<file path="config.mk">
export PLATFORM = asap7
export DESIGN_NAME = alu_seq_flat
export DESIGN_NICKNAME = d
export VERILOG_FILES = /design/src/rtl/alu_seq_if.sv /design/src/rtl/alu_seq.sv /design/src/flat_wrapper.sv
export SDC_FILE = /design/constraint.sdc
export NUM_CORES = 1
export LEC_CHECK = 0
export BUFFER_PORTS_ARGS = -buffer_cell BUFx2_ASAP7_75t_R
export CORE_MARGIN = 1
export CORE_UTILIZATION = 35
export CORNER = BC
export DETAILED_ROUTE_END_ITERATION = 8
export GPL_TIMING_DRIVEN = 1
export PLACE_DENSITY = 0.66
export SLEW_MARGIN = 20
export SYNTH_ARGS = -nofsm -noshare
export SYNTH_HDL_FRONTEND = slang
export SYNTH_SLANG_ARGS = --single-unit
</file>
<file path="constraint.sdc">
# times in ps, capacitances in fF
create_clock -name clk -period 230 [get_ports clk]
set_input_delay 46 -clock clk [delete_from_list [all_inputs] [get_ports clk]]
set_output_delay 46 -clock clk [all_outputs]
set_load 10 [all_outputs]
</file>
<file path="src/rtl/alu_seq_if.sv">
// Instruction handshake between an instruction producer and alu_seq.
interface alu_seq_if;
  logic       in_valid;
  logic       in_ready;
  logic [3:0] in_opcode;
  logic [8:0] in_operand;

  modport master (output in_valid, in_opcode, in_operand, input in_ready);
  modport slave  (input in_valid, in_opcode, in_operand, output in_ready);
endinterface

</file>
<file path="src/rtl/alu_seq.sv">
// Instruction FIFO feeding an external 9-bit ALU around an accumulator.
// Optional feature macro: ALU_SEQ_FLAGS_EN adds registered zero/neg flags.
module alu_seq #(
  parameter int DEPTH = 4
) (
  input  logic       clk,
  input  logic       rst_n,
  input  logic       run,
  alu_seq_if.slave   instr,
  output logic [8:0] alu_a,
  output logic [8:0] alu_b,
  output logic [3:0] alu_op,
  input  logic [8:0] alu_out,
  output logic [8:0] acc,
  output logic       res_valid,
  output logic       busy,
  output logic       halted
`ifdef ALU_SEQ_FLAGS_EN
  ,
  output logic       zero,
  output logic       neg
`endif
);
  localparam int AW = $clog2(DEPTH);
  localparam logic [AW:0] PTR_ONE   = 1;
  localparam logic [3:0]  OP_PASS_A = 4'b0100;
  localparam logic [3:0]  OP_NOP    = 4'b1011;
  localparam logic [3:0]  OP_HALT   = 4'b1111;

  typedef enum logic [1:0] {IDLE, EXEC, HALT} state_t;

  state_t      state;
  logic [12:0] mem [DEPTH];
  logic [AW:0] wr_ptr, rd_ptr;
  logic        empty, full, push, pop;
  logic [3:0]  head_op;
  logic [8:0]  head_b;

  // Pointers carry one extra wrap bit so full and empty are distinguishable.
  assign empty          = (wr_ptr == rd_ptr);
  assign full           = (wr_ptr[AW-1:0] == rd_ptr[AW-1:0]) && (wr_ptr[AW] != rd_ptr[AW]);
  assign instr.in_ready = !full && !halted;
  assign push           = instr.in_valid && instr.in_ready;
  assign pop            = !empty && run && (state != HALT);
  assign {head_op, head_b} = mem[rd_ptr[AW-1:0]];
  assign alu_a          = acc;
  assign busy           = (state == EXEC);

  always_ff @(posedge clk) begin
    if (push) mem[wr_ptr[AW-1:0]] <= {instr.in_opcode, instr.in_operand};
  end

  always_ff @(posedge clk or negedge rst_n) begin
    if (!rst_n) begin
      state     <= IDLE;
      wr_ptr    <= '0;
      rd_ptr    <= '0;
      acc       <= '0;
      res_valid <= 1'b0;
      halted    <= 1'b0;
      alu_op    <= OP_PASS_A;
      alu_b     <= '0;
`ifdef ALU_SEQ_FLAGS_EN
      zero      <= 1'b0;
      neg       <= 1'b0;
`endif
    end else begin
      res_valid <= 1'b0;
      if (push) wr_ptr <= wr_ptr + PTR_ONE;
      if (pop)  rd_ptr <= rd_ptr + PTR_ONE;

      // The instruction in EXEC retires on this edge regardless of what pops next.
      if (state == EXEC && alu_op != OP_NOP) begin
        acc       <= alu_out;
        res_valid <= 1'b1;
`ifdef ALU_SEQ_FLAGS_EN
        zero      <= (alu_out == 9'd0);
        neg       <= alu_out[8];
`endif
      end

      case (state)
        IDLE, EXEC: begin
          if (pop && head_op == OP_HALT) begin
            // Halt never reaches the ALU; the flush also drops any push on this edge.
            state  <= HALT;
            halted <= 1'b1;
            wr_ptr <= '0;
            rd_ptr <= '0;
            alu_op <= OP_PASS_A;
            alu_b  <= '0;
          end else if (pop) begin
            state  <= EXEC;
            alu_op <= head_op;
            alu_b  <= head_b;
          end else begin
            state  <= IDLE;
            alu_op <= OP_PASS_A;
            alu_b  <= '0;
          end
        end
        default: begin
          state  <= HALT;
          halted <= 1'b1;
          alu_op <= OP_PASS_A;
          alu_b  <= '0;
        end
      endcase
    end
  end
endmodule

</file>
<file path="src/flat_wrapper.sv">
// flat-port wrapper written by rule: the top's interface ports become plain ports
module alu_seq_flat 
#(
  parameter int DEPTH = 4
)
  (clk, rst_n, run, alu_a, alu_b, alu_op, alu_out, acc, res_valid, busy, halted, instr_in_valid, instr_in_opcode, instr_in_operand, instr_in_ready);
  alu_seq_if instr_i ();
  input  logic clk;
  input  logic rst_n;
  input  logic run;
  output logic [8:0] alu_a;
  output logic [8:0] alu_b;
  output logic [3:0] alu_op;
  input  logic [8:0] alu_out;
  output logic [8:0] acc;
  output logic res_valid;
  output logic busy;
  output logic halted;
  input wire logic [$bits(instr_i.in_valid)-1:0] instr_in_valid;
  input wire logic [$bits(instr_i.in_opcode)-1:0] instr_in_opcode;
  input wire logic [$bits(instr_i.in_operand)-1:0] instr_in_operand;
  output wire logic [$bits(instr_i.in_ready)-1:0] instr_in_ready;
  assign instr_i.in_valid = instr_in_valid;
  assign instr_i.in_opcode = instr_in_opcode;
  assign instr_i.in_operand = instr_in_operand;
  assign instr_in_ready = instr_i.in_ready;
  alu_seq #(.DEPTH(DEPTH)) u_core (.clk(clk), .rst_n(rst_n), .run(run), .instr(instr_i), .alu_a(alu_a), .alu_b(alu_b), .alu_op(alu_op), .alu_out(alu_out), .acc(acc), .res_valid(res_valid), .busy(busy), .halted(halted));
endmodule
</file>
==> flow_metrics.tcl, run 1 <==
set metrics [dict create \
    tritoncts "built" \
    timing.max_slew.rel_slack 0.660 \
    diodes 0 \
    post-dp-hpwl_um 721 \
    critical_path.reg2reg.endpoint "u_core.alu_b[0]$_DFF_PN0_" \
    rsz0062_at_grt "true" \
    route.vias.total 3568 \
    worst_case_setup_margin_in_the_final_layout_ps 5.88 \
    post_drt_wl_per_cell_um 1.68 \
    timing.fmax_ghz 4.46 \
    routed_wire_length_mm 1.00 \
    clock_power_share 0.134 \
    hold_viol_final 0 \
    critical_path.startpoint_type "flip-flop" \
    p_seq_frac 0.368 \
    power.switching_fraction 0.389 \
    crit_path_max_fanout 2 \
    totalPowerFinal_mw 3.13 \
    via_per_inst 5.97 \
    worst-slew-pin-transition_ps 109 \
    floorplan.die.width_um 14.6 \
    instances_no_fill 598 \
    clock_skew_ps 3.33 \
    master_cell_of_the_clock_root_buffer "BUFx4_ASAP7_75t_R" \
    m2_length_um 424 \
    cts-hold-fix-buffers 0 \
    detailed_route_iter0_violations 78 \
    whs_ps 9.69 \
    crit_path_class "reg2out" \
    post_synth_inst_count 408 \
    layout.nets 527 \
    synth_area_leaders "DFFHQNx1_ASAP7_75t_R (27%), DFFASRHQNx1_ASAP7_75t_R (22%), NOR2x1_ASAP7_75t_R (7.4%)" \
    clock_latency_reported_for_the_late_side_of_the_worst_skew_pair_ps 48 \
    number_of_slew_limit_violations_in_the_final_report 0 \
    fill_cells 765 \
    grt_max_degree 35 \
    routabilityCongestion 0.517 \
    regToRegSetupSlack_ps 8 \
    buffer_levels_on_the_longest_clock_path 2 \
    intPower_mw 1.91 \
    grt_first_pass_wirelength_mm 1.58 \
    power.static_leakage_nw 36.3 \
    tritoncts_num_sinks 84 \
    cap_violations 0 \
    core_region_area_um2 156 \
    whs_path_depth 2 \
    num_rows 46 \
    ff2ff_path_depth 7 \
    areaGrowthSynthToFinish_pct 18.4 \
    avgSynthCellArea_um2 0.137 \
    final_layout_size_suffix_gt1_frac 0.358 \
    hold_end "u_core.acc[6]$_DFFE_PN0P_" \
    wl_m3_um 464 \
    antenna_left 0 \
    hold_path.class "in2reg" \
    setup.worst_path.end_class "output pin" \
    report.final.setup_viol 0 \
    gr-total-overflow 0 \
    netlist_area_um2 55.7 \
    grt_pass1_vias 3266 \
    drt_drc_violations_left 0 \
    yosys.cell_types.count 27 \
    synth_largest_area_cell "DFFHQNx1_ASAP7_75t_R" \
    outcome "complete, no violations" \
    io_buffer_count 60 \
    ys_warn_count 1 \
    dr.pass1.iters 4 \
    dpl_worst_slack_ps 11.1 \
    worst-endpoint-required_ps 184 \
    irDropWorstVdd_mv 7.97 \
    m4_length_um 88 \
    clk_pin_slew_ps 19 \
    worstReg2RegStart "u_core.rd_ptr[1]$_DFF_PN0_" \
    number_of_top_level_pins 61 \
    cts_inserted_buffers 9 \
    setup_tns_ps 0 \
    hold_start "alu_out[6]" \
    ctsHtreeMaxLevel 3 \
    period_needed_ps 224 \
    dpl.cell_count 575 \
    net_switching_power_mw 1.22 \
    ys_seq_area_frac 0.490 \
    die-area_um2 214 \
    timing.final.crit_share 0.974 \
    start_util 0.357 \
    combPwrFrac 0.498 \
    cp.arrival_ps 178 \
    synth_seq_cells 84 \
    grt_total_usage 0.0579 \
    die_height_um 14.6 \
    areal_power_density_over_the_cells_mw_per_mm2 47400 \
    proportion_of_netlist_area_held_by_the_largest_area_contributor 0.272 \
]
==> area by class of cell <==
| class | count | area (um2) | share of cell area |
|---|---|---|---|
| Clock buffer | 14 | 2.01 | 0.0305 |
| Clock inverter | 2 | 0.146 | 0.00221 |
| Inverter | 60 | 2.62 | 0.0398 |
| Multi-Input combinational cell | 233 | 23.2 | 0.352 |
| Sequential cell | 84 | 27.3 | 0.414 |
| Tap cell | 92 | 2.68 | 0.0407 |
| Tie cell | 32 | 1.40 | 0.0212 |
| Timing Repair Buffer | 81 | 6.58 | 0.0997 |
==> critical path, cell delays in order, from the launching register on <==
cell and delay [ps]:
DFFASRHQNx1_ASAP7_75t_R 47, XNOR2x2_ASAP7_75t_R 27, OR3x2_ASAP7_75t_R 25, AND2x4_ASAP7_75t_R 15, BUFx12f_ASAP7_75t_R 14
==> worst max-delay path by stage <==
stage	startpoint	to	slack, ps	depth (start not counted)
global route	u_core.rd_ptr[2]$_DFF_PN0_	instr_in_ready	-2	4
CTS	u_core.rd_ptr[1]$_DFF_PN0_	instr_in_ready	1	4
finish	u_core.rd_ptr[2]$_DFF_PN0_	instr_in_ready	6	4
floorplan	u_core.rd_ptr[0]$_DFF_PN0_	instr_in_ready	17	5
global placement	u_core.rd_ptr[0]$_DFF_PN0_	u_core.alu_b[0]$_DFF_PN0_	11	6
detailed placement	u_core.rd_ptr[0]$_DFF_PN0_	u_core.alu_b[0]$_DFF_PN0_	11	6
==> registers in the layout, summed over array words and instances, names as in the netlist <==
name,cells
u_core.acc,9
u_core.alu_b,9
u_core.alu_op,4
u_core.halted,1
u_core.mem,52
u_core.rd_ptr,3
u_core.res_valid,1
u_core.state,2
u_core.wr_ptr,3
==> cell usage after synthesis <==
library cell	number
BUFx3_ASAP7_75t_R	4
OA211x2_ASAP7_75t_R	28
AND4x1_ASAP7_75t_R	2
OR2x2_ASAP7_75t_R	5
TIEHIx1_ASAP7_75t_R	1
NOR2x1_ASAP7_75t_R	47
OA21x2_ASAP7_75t_R	13
AO21x1_ASAP7_75t_R	44
XOR2x1_ASAP7_75t_R	1
XOR2x2_ASAP7_75t_R	3
BUFx4f_ASAP7_75t_R	1
NAND2x1_ASAP7_75t_R	33
AND5x2_ASAP7_75t_R	3
INVx1_ASAP7_75t_R	60
AO21x2_ASAP7_75t_R	18
XNOR2x2_ASAP7_75t_R	3
BUFx6f_ASAP7_75t_R	5
DFFHQNx1_ASAP7_75t_R	52
AND3x1_ASAP7_75t_R	16
OAI22x1_ASAP7_75t_R	2
OA31x2_ASAP7_75t_R	1
AND2x2_ASAP7_75t_R	8
BUFx2_ASAP7_75t_R	21
OR3x1_ASAP7_75t_R	3
DFFASRHQNx1_ASAP7_75t_R	32
OR4x1_ASAP7_75t_R	1
AOI21x1_ASAP7_75t_R	1
==> timing repair <==
action,4_1_cts,5_1_grt
cloned,0,1
setup buffers,4,2
gates resized for setup,3,3
pin swaps,1,4
endpoints found under the setup margin,1,12
==> metrics by stage <==
stage,util,instance area [um2]
after floorplan,-,57.1
after global placement,0.402,62.9
after detailed placement,0.402,62.9
after CTS,0.419,65.4
after global routing,0.422,65.9
final,0.422,65.9
==> kinds of logic after synthesis <==
kind of cell    after synthesis  share of synthesized area
buf+inv                      91                     0.0960
simple gates                118                      0.197
flops                        84                      0.490
xor+xnor                      7                     0.0204
other cells                   1                   0.000785
compound gates              107                      0.196
==> per-layer routing <==
metal / vias up / GRT usage / part of all wire
M1: 1463 / - / -
M2: 1934 / 0.135 / 0.42
M3: 145 / 0.108 / 0.46
M4: 26 / 0.0221 / 0.088
M5: 0 / 0.0194 / 0.025
M6: 0 / 0 / 0
M7: - / 0 / 0
==> power by group through the flow <==
stage          sequential [mW]  combinational (mW)  clock [mW]
2_1_floorplan             1.17                1.34           0
3_3_place_gp              1.17                1.49           0
3_5_place_dp              1.18                1.51           0
4_1_cts                   1.15                1.54       0.424
5_1_grt                   1.17                1.62       0.441
6_report                  1.15                1.56       0.419
==> layout by cell type (no fill, tap or decap), drive strengths merged, types with 2 or more instances in the layout <==
cell,synthesis,layout
BUF,31,95
INV,60,62
AO21,62,62
DFFHQN,52,52
NOR2,47,47
NAND2,33,33
DFFASRHQN,32,32
TIEHI,1,32
OA211,28,29
AND3,16,16
OA21,13,13
AND2,8,8
OR2,5,5
XOR2,4,4
XNOR2,3,3
AND5,3,3
OR3,3,3
AND4,2,2
OAI22,2,2
(Power assumes the default switching activity.)
==> run 2: changes to the inputs <==
==> constraint.sdc (replaced) <==
# times in ps, capacitances in fF
create_clock -name clk -period 235 [get_ports clk]
set_input_delay 47 -clock clk [delete_from_list [all_inputs] [get_ports clk]]
set_output_delay 47 -clock clk [all_outputs]
set_load 10 [all_outputs]
==> run 2 against run 1 <==
- sequential power is essentially flat
- combinational power is essentially flat
- first-iteration DRC count increased by 49%
- highest routed layer unchanged
- non-clock buffer count decreased by 1
- flip-flop and latch count is the same
- critical path type unchanged
- clock skew down 0.22 ps
- largest power group unchanged
==> flow_metrics.tcl, run 2 (synthesis results as in run 1) <==
set metrics [dict create \
    hold_path.class "in2reg" \
    dpl_worst_slack_ps 14.2 \
    critical_path.n_buffers_inverters 1 \
    via_per_inst 6.07 \
    worst-endpoint-required_ps 188 \
    io_buffer_count 60 \
    cp.arrival_ps 181 \
    fill_cells 805 \
    post_drt_wl_per_cell_um 1.71 \
    gr-total-overflow 0 \
    final_layout_size_suffix_gt1_frac 0.356 \
    regToRegSetupSlack_ps 11 \
    route.vias.total 3624 \
    timing.max_slew.rel_slack 0.666 \
    cts_inserted_buffers 9 \
    number_of_top_level_pins 61 \
    start_util 0.357 \
    buffer_levels_on_the_longest_clock_path 2 \
    master_cell_of_the_clock_root_buffer "BUFx4_ASAP7_75t_R" \
    tritoncts "built" \
    worst_case_setup_margin_in_the_final_layout_ps 7.19 \
    number_of_slew_limit_violations_in_the_final_report 0 \
    setup.worst_path.end_class "output pin" \
    detailed_route_iter0_violations 116 \
    report.final.setup_viol 0 \
    ctsHtreeMaxLevel 3 \
    areaGrowthSynthToFinish_pct 17.8 \
    diodes 0 \
    cp_cell_sequence "XNOR2x2 -> OR3x2 -> AND2x2 -> BUFx4f" \
    rsz0062_at_grt "false" \
    hold_viol_final 0 \
    clock_skew_ps 3.11 \
    grt_total_usage 0.0614 \
    die-area_um2 214 \
    drt_drc_violations_left 0 \
    grt_max_degree 52 \
    crit_path_class "reg2out" \
    outcome "complete, no violations" \
    num_rows 46 \
    power.static_leakage_nw 35.8 \
    areal_power_density_over_the_cells_mw_per_mm2 46300 \
    layout.cells.most_common "BUFx2_ASAP7_75t_R" \
    critical_path.startpoint_type "flip-flop" \
    most-common-layout-cells "BUFx2_ASAP7_75t_R (61), INVx1_ASAP7_75t_R (60), DFFHQNx1_ASAP7_75t_R (52)" \
    antenna_left 0 \
    critical-path-max-stage-delay_ps 47 \
    tritoncts_num_sinks 84 \
    floorplan.die.width_um 14.6 \
    cap_violations 0 \
    period_needed_ps 228 \
    totalPowerFinal_mw 3.04 \
    cell_family_with_most_cp_delay "flip-flops" \
    largest_register_ffs 52 \
    cp_slowest_cell "DFFASRHQNx1_ASAP7_75t_R" \
    grt_pass1_vias 3372 \
    routabilityCongestion 0.525 \
    worst-slew-pin-transition_ps 107 \
    layout.nets 526 \
    routed_wire_length_mm 1.02 \
    grt_first_pass_wirelength_mm 1.67 \
    irDropWorstVdd_mv 8.69 \
    die_height_um 14.6 \
    setup_tns_ps 0 \
    post-dp-hpwl_um 716 \
    timing.fmax_ghz 4.39 \
    dr.pass1.iters 3 \
    cts-hold-fix-buffers 0 \
    core_region_area_um2 156 \
    timing.final.crit_share 0.969 \
    clk_pin_slew_ps 19 \
    clock_latency_reported_for_the_late_side_of_the_worst_skew_pair_ps 47 \
    crit_path_max_fanout 2 \
]
-- run 2: changes by cell type in the layout (fill, tap and decap cells not counted), sizes merged --
cell / previous run / this run
INV: 62 / 60
BUF: 95 / 96
-- run 2: cell type report --
cell class / instances / area [um2] / share of cell area
tie: 32 / 1.40 / 0.0213
clock buffer: 16 / 2.00 / 0.0304
multi-input combinational: 233 / 23.2 / 0.353
inverter: 60 / 2.62 / 0.0400
sequential: 84 / 27.3 / 0.416
timing repair buffer: 80 / 6.46 / 0.0984
tap: 92 / 2.68 / 0.0409
-- run 2: layer usage --
| layer | up-vias | wire (um) | track usage |
|---|---|---|---|
| M7 | - | 0 | 0 |
| M3 | 168 | 481 | 0.117 |
| M2 | 1964 | 410 | 0.141 |
| M1 | 1460 | - | - |
| M4 | 32 | 100 | 0.0184 |
| M5 | 0 | 30 | 0.0246 |
| M6 | 0 | 0 | 0 |
-- run 2: through the flow --
step	instance area (um2)	hold WS, ps	cells	util
2_1_floorplan	57.1	21.2	439	-
3_5_place_dp	62.9	44.6	574	0.402
5_1_grt	65.6	7.69	597	0.420
4_1_cts	65.2	9.28	594	0.417
3_3_place_gp	62.9	44.6	574	0.402
6_report	65.6	10.8	597	0.420
-- run 2: final timing paths --
path / from / endpoint / cells after the start
max reg2reg: u_core.rd_ptr[1]$_DFF_PN0_ / u_core.alu_b[7]$_DFF_PN0_ / 7
min reg2reg: u_core.mem[3][8]$_DFFE_PP_ / u_core.mem[3][8]$_DFFE_PP_ / 2
max: u_core.wr_ptr[2]$_DFF_PN0_ / instr_in_ready / 4
min in group asynchronous: rst_n / u_core.alu_b[5]$_DFF_PN0_ / 1
min: alu_out[5] / u_core.acc[5]$_DFFE_PN0P_ / 2
max in group asynchronous: rst_n / u_core.alu_op[2]$_DFF_PN1_ / 1
-- run 2: where the power goes --
group	internal (mW)	switching, mW	total (mW)
sequential	0.958	0.172	1.13
combinational	0.693	0.833	1.53
clock	0.207	0.174	0.381
-- run 2: timing repair --
item,CTS,global route
cloned,0,1
setup endpoints to repair,1,13
pin swaps,1,2
gates resized for setup,2,2
setup buffers,4,2
==> run 3: changes to the inputs <==
--- a/config.mk
+++ b/config.mk
@@ -6,6 +6,7 @@
 export NUM_CORES = 1
 export LEC_CHECK = 0
 export BUFFER_PORTS_ARGS = -buffer_cell BUFx2_ASAP7_75t_R
+export CORE_ASPECT_RATIO = 0.5
 export CORE_MARGIN = 1
 export CORE_UTILIZATION = 35
 export CORNER = BC
==> run 3 against run 2 <==
- clock skew rose by 0.74 ps
- register-to-register slack barely moved
- fmax fell by 1.3%
- routed wire length fell by 1.3%
- critical path depth did not move
- first-iteration DRC count fell by 23%
- combinational power barely moved
- die area rose by 1.4%
- worst hold slack got worse by 1.8 ps
- final cell count fell by 4.9%
- via count fell by 2.1%
- sequential share of layout area rose by 0.69 points
- largest power group unchanged
- highest routed layer unchanged
==> flow_metrics.tcl, run 3 (synthesis results as in run 1) <==
set metrics [dict create \
    outcome "complete, no violations" \
    m4_length_um 95 \
    hold_viol_final 0 \
    areaGrowthSynthToFinish_pct 15.9 \
    irDropWorstVdd_mv 6.63 \
    fill_cells 774 \
    post_drt_wl_per_cell_um 1.78 \
    diodes 0 \
    number_of_slew_limit_violations_in_the_final_report 0 \
    clk_pin_slew_ps 20 \
    report.final.setup_viol 0 \
    power.static_leakage_nw 35.4 \
    grt_first_pass_wirelength_mm 1.59 \
    cap_violations 0 \
    net_switching_power_mw 1.21 \
    critical_path.startpoint_type "flip-flop" \
    master_cell_of_the_clock_root_buffer "BUFx4_ASAP7_75t_R" \
    route.vias.total 3548 \
    start_util 0.363 \
    p_seq_frac 0.378 \
    core_region_area_um2 153 \
    num_rows 32 \
    via_per_inst 6.25 \
    wl_m3_um 421 \
    routed_wire_length_mm 1.01 \
    post-dp-hpwl_um 733 \
    number_of_top_level_pins 61 \
    largest_register_ffs 52 \
    period_needed_ps 231 \
    timing.fmax_ghz 4.33 \
    floorplan.die.width_um 19.8 \
    die_height_um 10.9 \
    power.switching_fraction 0.408 \
    die-area_um2 217 \
    grt_total_usage 0.0582 \
    layout.core_utilization 0.420 \
    cp_cell_sequence "XOR2x1 -> OR3x2 -> AND2x4 -> BUFx12f" \
    detailed_route_iter0_violations 89 \
    crit_path_max_fanout 2 \
    m2_length_um 454 \
    final_layout_size_suffix_gt1_frac 0.355 \
    cts_inserted_buffers 9 \
    cp.arrival_ps 184 \
    antenna_left 0 \
    hold_path.class "in2reg" \
    cts-hold-fix-buffers 0 \
    clock_latency_reported_for_the_late_side_of_the_worst_skew_pair_ps 49 \
    combPwrFrac 0.513 \
    clock_skew_ps 3.85 \
    timing.max_slew.rel_slack 0.650 \
    setup_tns_ps 0 \
    areal_power_density_over_the_cells_mw_per_mm2 46100 \
    tritoncts "built" \
    critical-path-max-stage-delay_ps 52 \
    rsz0062_at_grt "true" \
    worst-slew-pin-transition_ps 112 \
    grt_pass1_vias 3253 \
    intPower_mw 1.76 \
    final_design_area_no_fill_um2 64.5 \
    crit_path_class "reg2out" \
    io_buffer_count 60 \
    grt_max_degree 33 \
    gr-total-overflow 0 \
    drt_drc_violations_left 0 \
    timing.final.crit_share 0.982 \
    buffer_levels_on_the_longest_clock_path 2 \
    most-common-layout-cells "INVx1_ASAP7_75t_R (60), BUFx2_ASAP7_75t_R (60), DFFHQNx1_ASAP7_75t_R (52)" \
    layout.nets 525 \
    tritoncts_num_sinks 84 \
    routabilityCongestion 0.563 \
    worst-endpoint-required_ps 188 \
    setup.worst_path.end_class "output pin" \
    post_dp_cell_area_um2 62.1 \
    ctsHtreeMaxLevel 3 \
    cp_slowest_cell "DFFASRHQNx1_ASAP7_75t_R" \
    clock_power_share 0.109 \
    dr.pass1.iters 4 \
]
-- run 3: critical path, delay by kind of cell (launching register included) --
kind / cells / cell delay [ps]
flip-flops: 1 / 52
AND/OR/NAND/NOR: 2 / 44
XOR/XNOR: 1 / 24
buffers and inverters: 1 / 14
-- run 3: final timing paths --
path | start | to | slack [ps] | depth (start not counted)
max in group asynchronous | rst_n | u_core.alu_op[2]$_DFF_PN1_ | 169 | 1
worst max-delay path | u_core.rd_ptr[1]$_DFF_PN0_ | instr_in_ready | 4 | 4
worst min-delay path | alu_out[2] | u_core.acc[2]$_DFFE_PN0P_ | 9 | 2
worst max register to register | u_core.rd_ptr[1]$_DFF_PN0_ | u_core.alu_b[0]$_DFF_PN0_ | 12 | 6
worst min register to register | u_core.mem[3][3]$_DFFE_PP_ | u_core.mem[3][3]$_DFFE_PP_ | 45 | 2
min in group asynchronous | rst_n | u_core.alu_b[6]$_DFF_PN0_ | 9 | 1
-- run 3: power by group through the flow --
stage / Clock (mW) / Combinational, mW / Sequential (mW)
final: 0.325 / 1.52 / 1.13
after global routing: 0.345 / 1.59 / 1.14
after CTS: 0.328 / 1.51 / 1.13
after detailed placement: 0 / 1.48 / 1.15
after global placement: 0 / 1.48 / 1.15
after floorplan: 0 / 1.31 / 1.14
-- run 3: cell type report --
class	count	area, um2	share of cell area
sequential	84	27.3	0.423
tie	32	1.40	0.0217
clock inverter	6	0.787	0.0122
multi-input combinational	232	23.1	0.358
clock buffer	10	0.991	0.0154
timing repair buffer	80	6.49	0.101
inverter	60	2.62	0.0407
tap	64	1.87	0.0289
-- run 3: stage by stage --
stage,std cells,setup WS [ps],hold slack [ps],power [mW]
after CTS,566,0.314,7.73,2.97
after global placement,547,18.9,44.8,2.63
final,568,4.29,9.06,2.97
after floorplan,439,20.6,21.2,2.45
after detailed placement,547,18.1,45.0,2.64
after global routing,568,-2.89,6.32,3.07
-- run 3: layer usage --
layer	share of wire	GRT usage	vias to the layer above
M7	0	0	-
M6	0	0	0
M5	0.038	0.0218	0
M4	0.094	0.0245	41
M3	0.42	0.0998	169
M2	0.45	0.142	1883
M1	-	-	1455
-- run 3: what timing repair did --
action	in CTS	in global routing
gates resized for setup	5	1
pin swaps	1	2
setup buffers	3	2
setup endpoints to repair	1	1
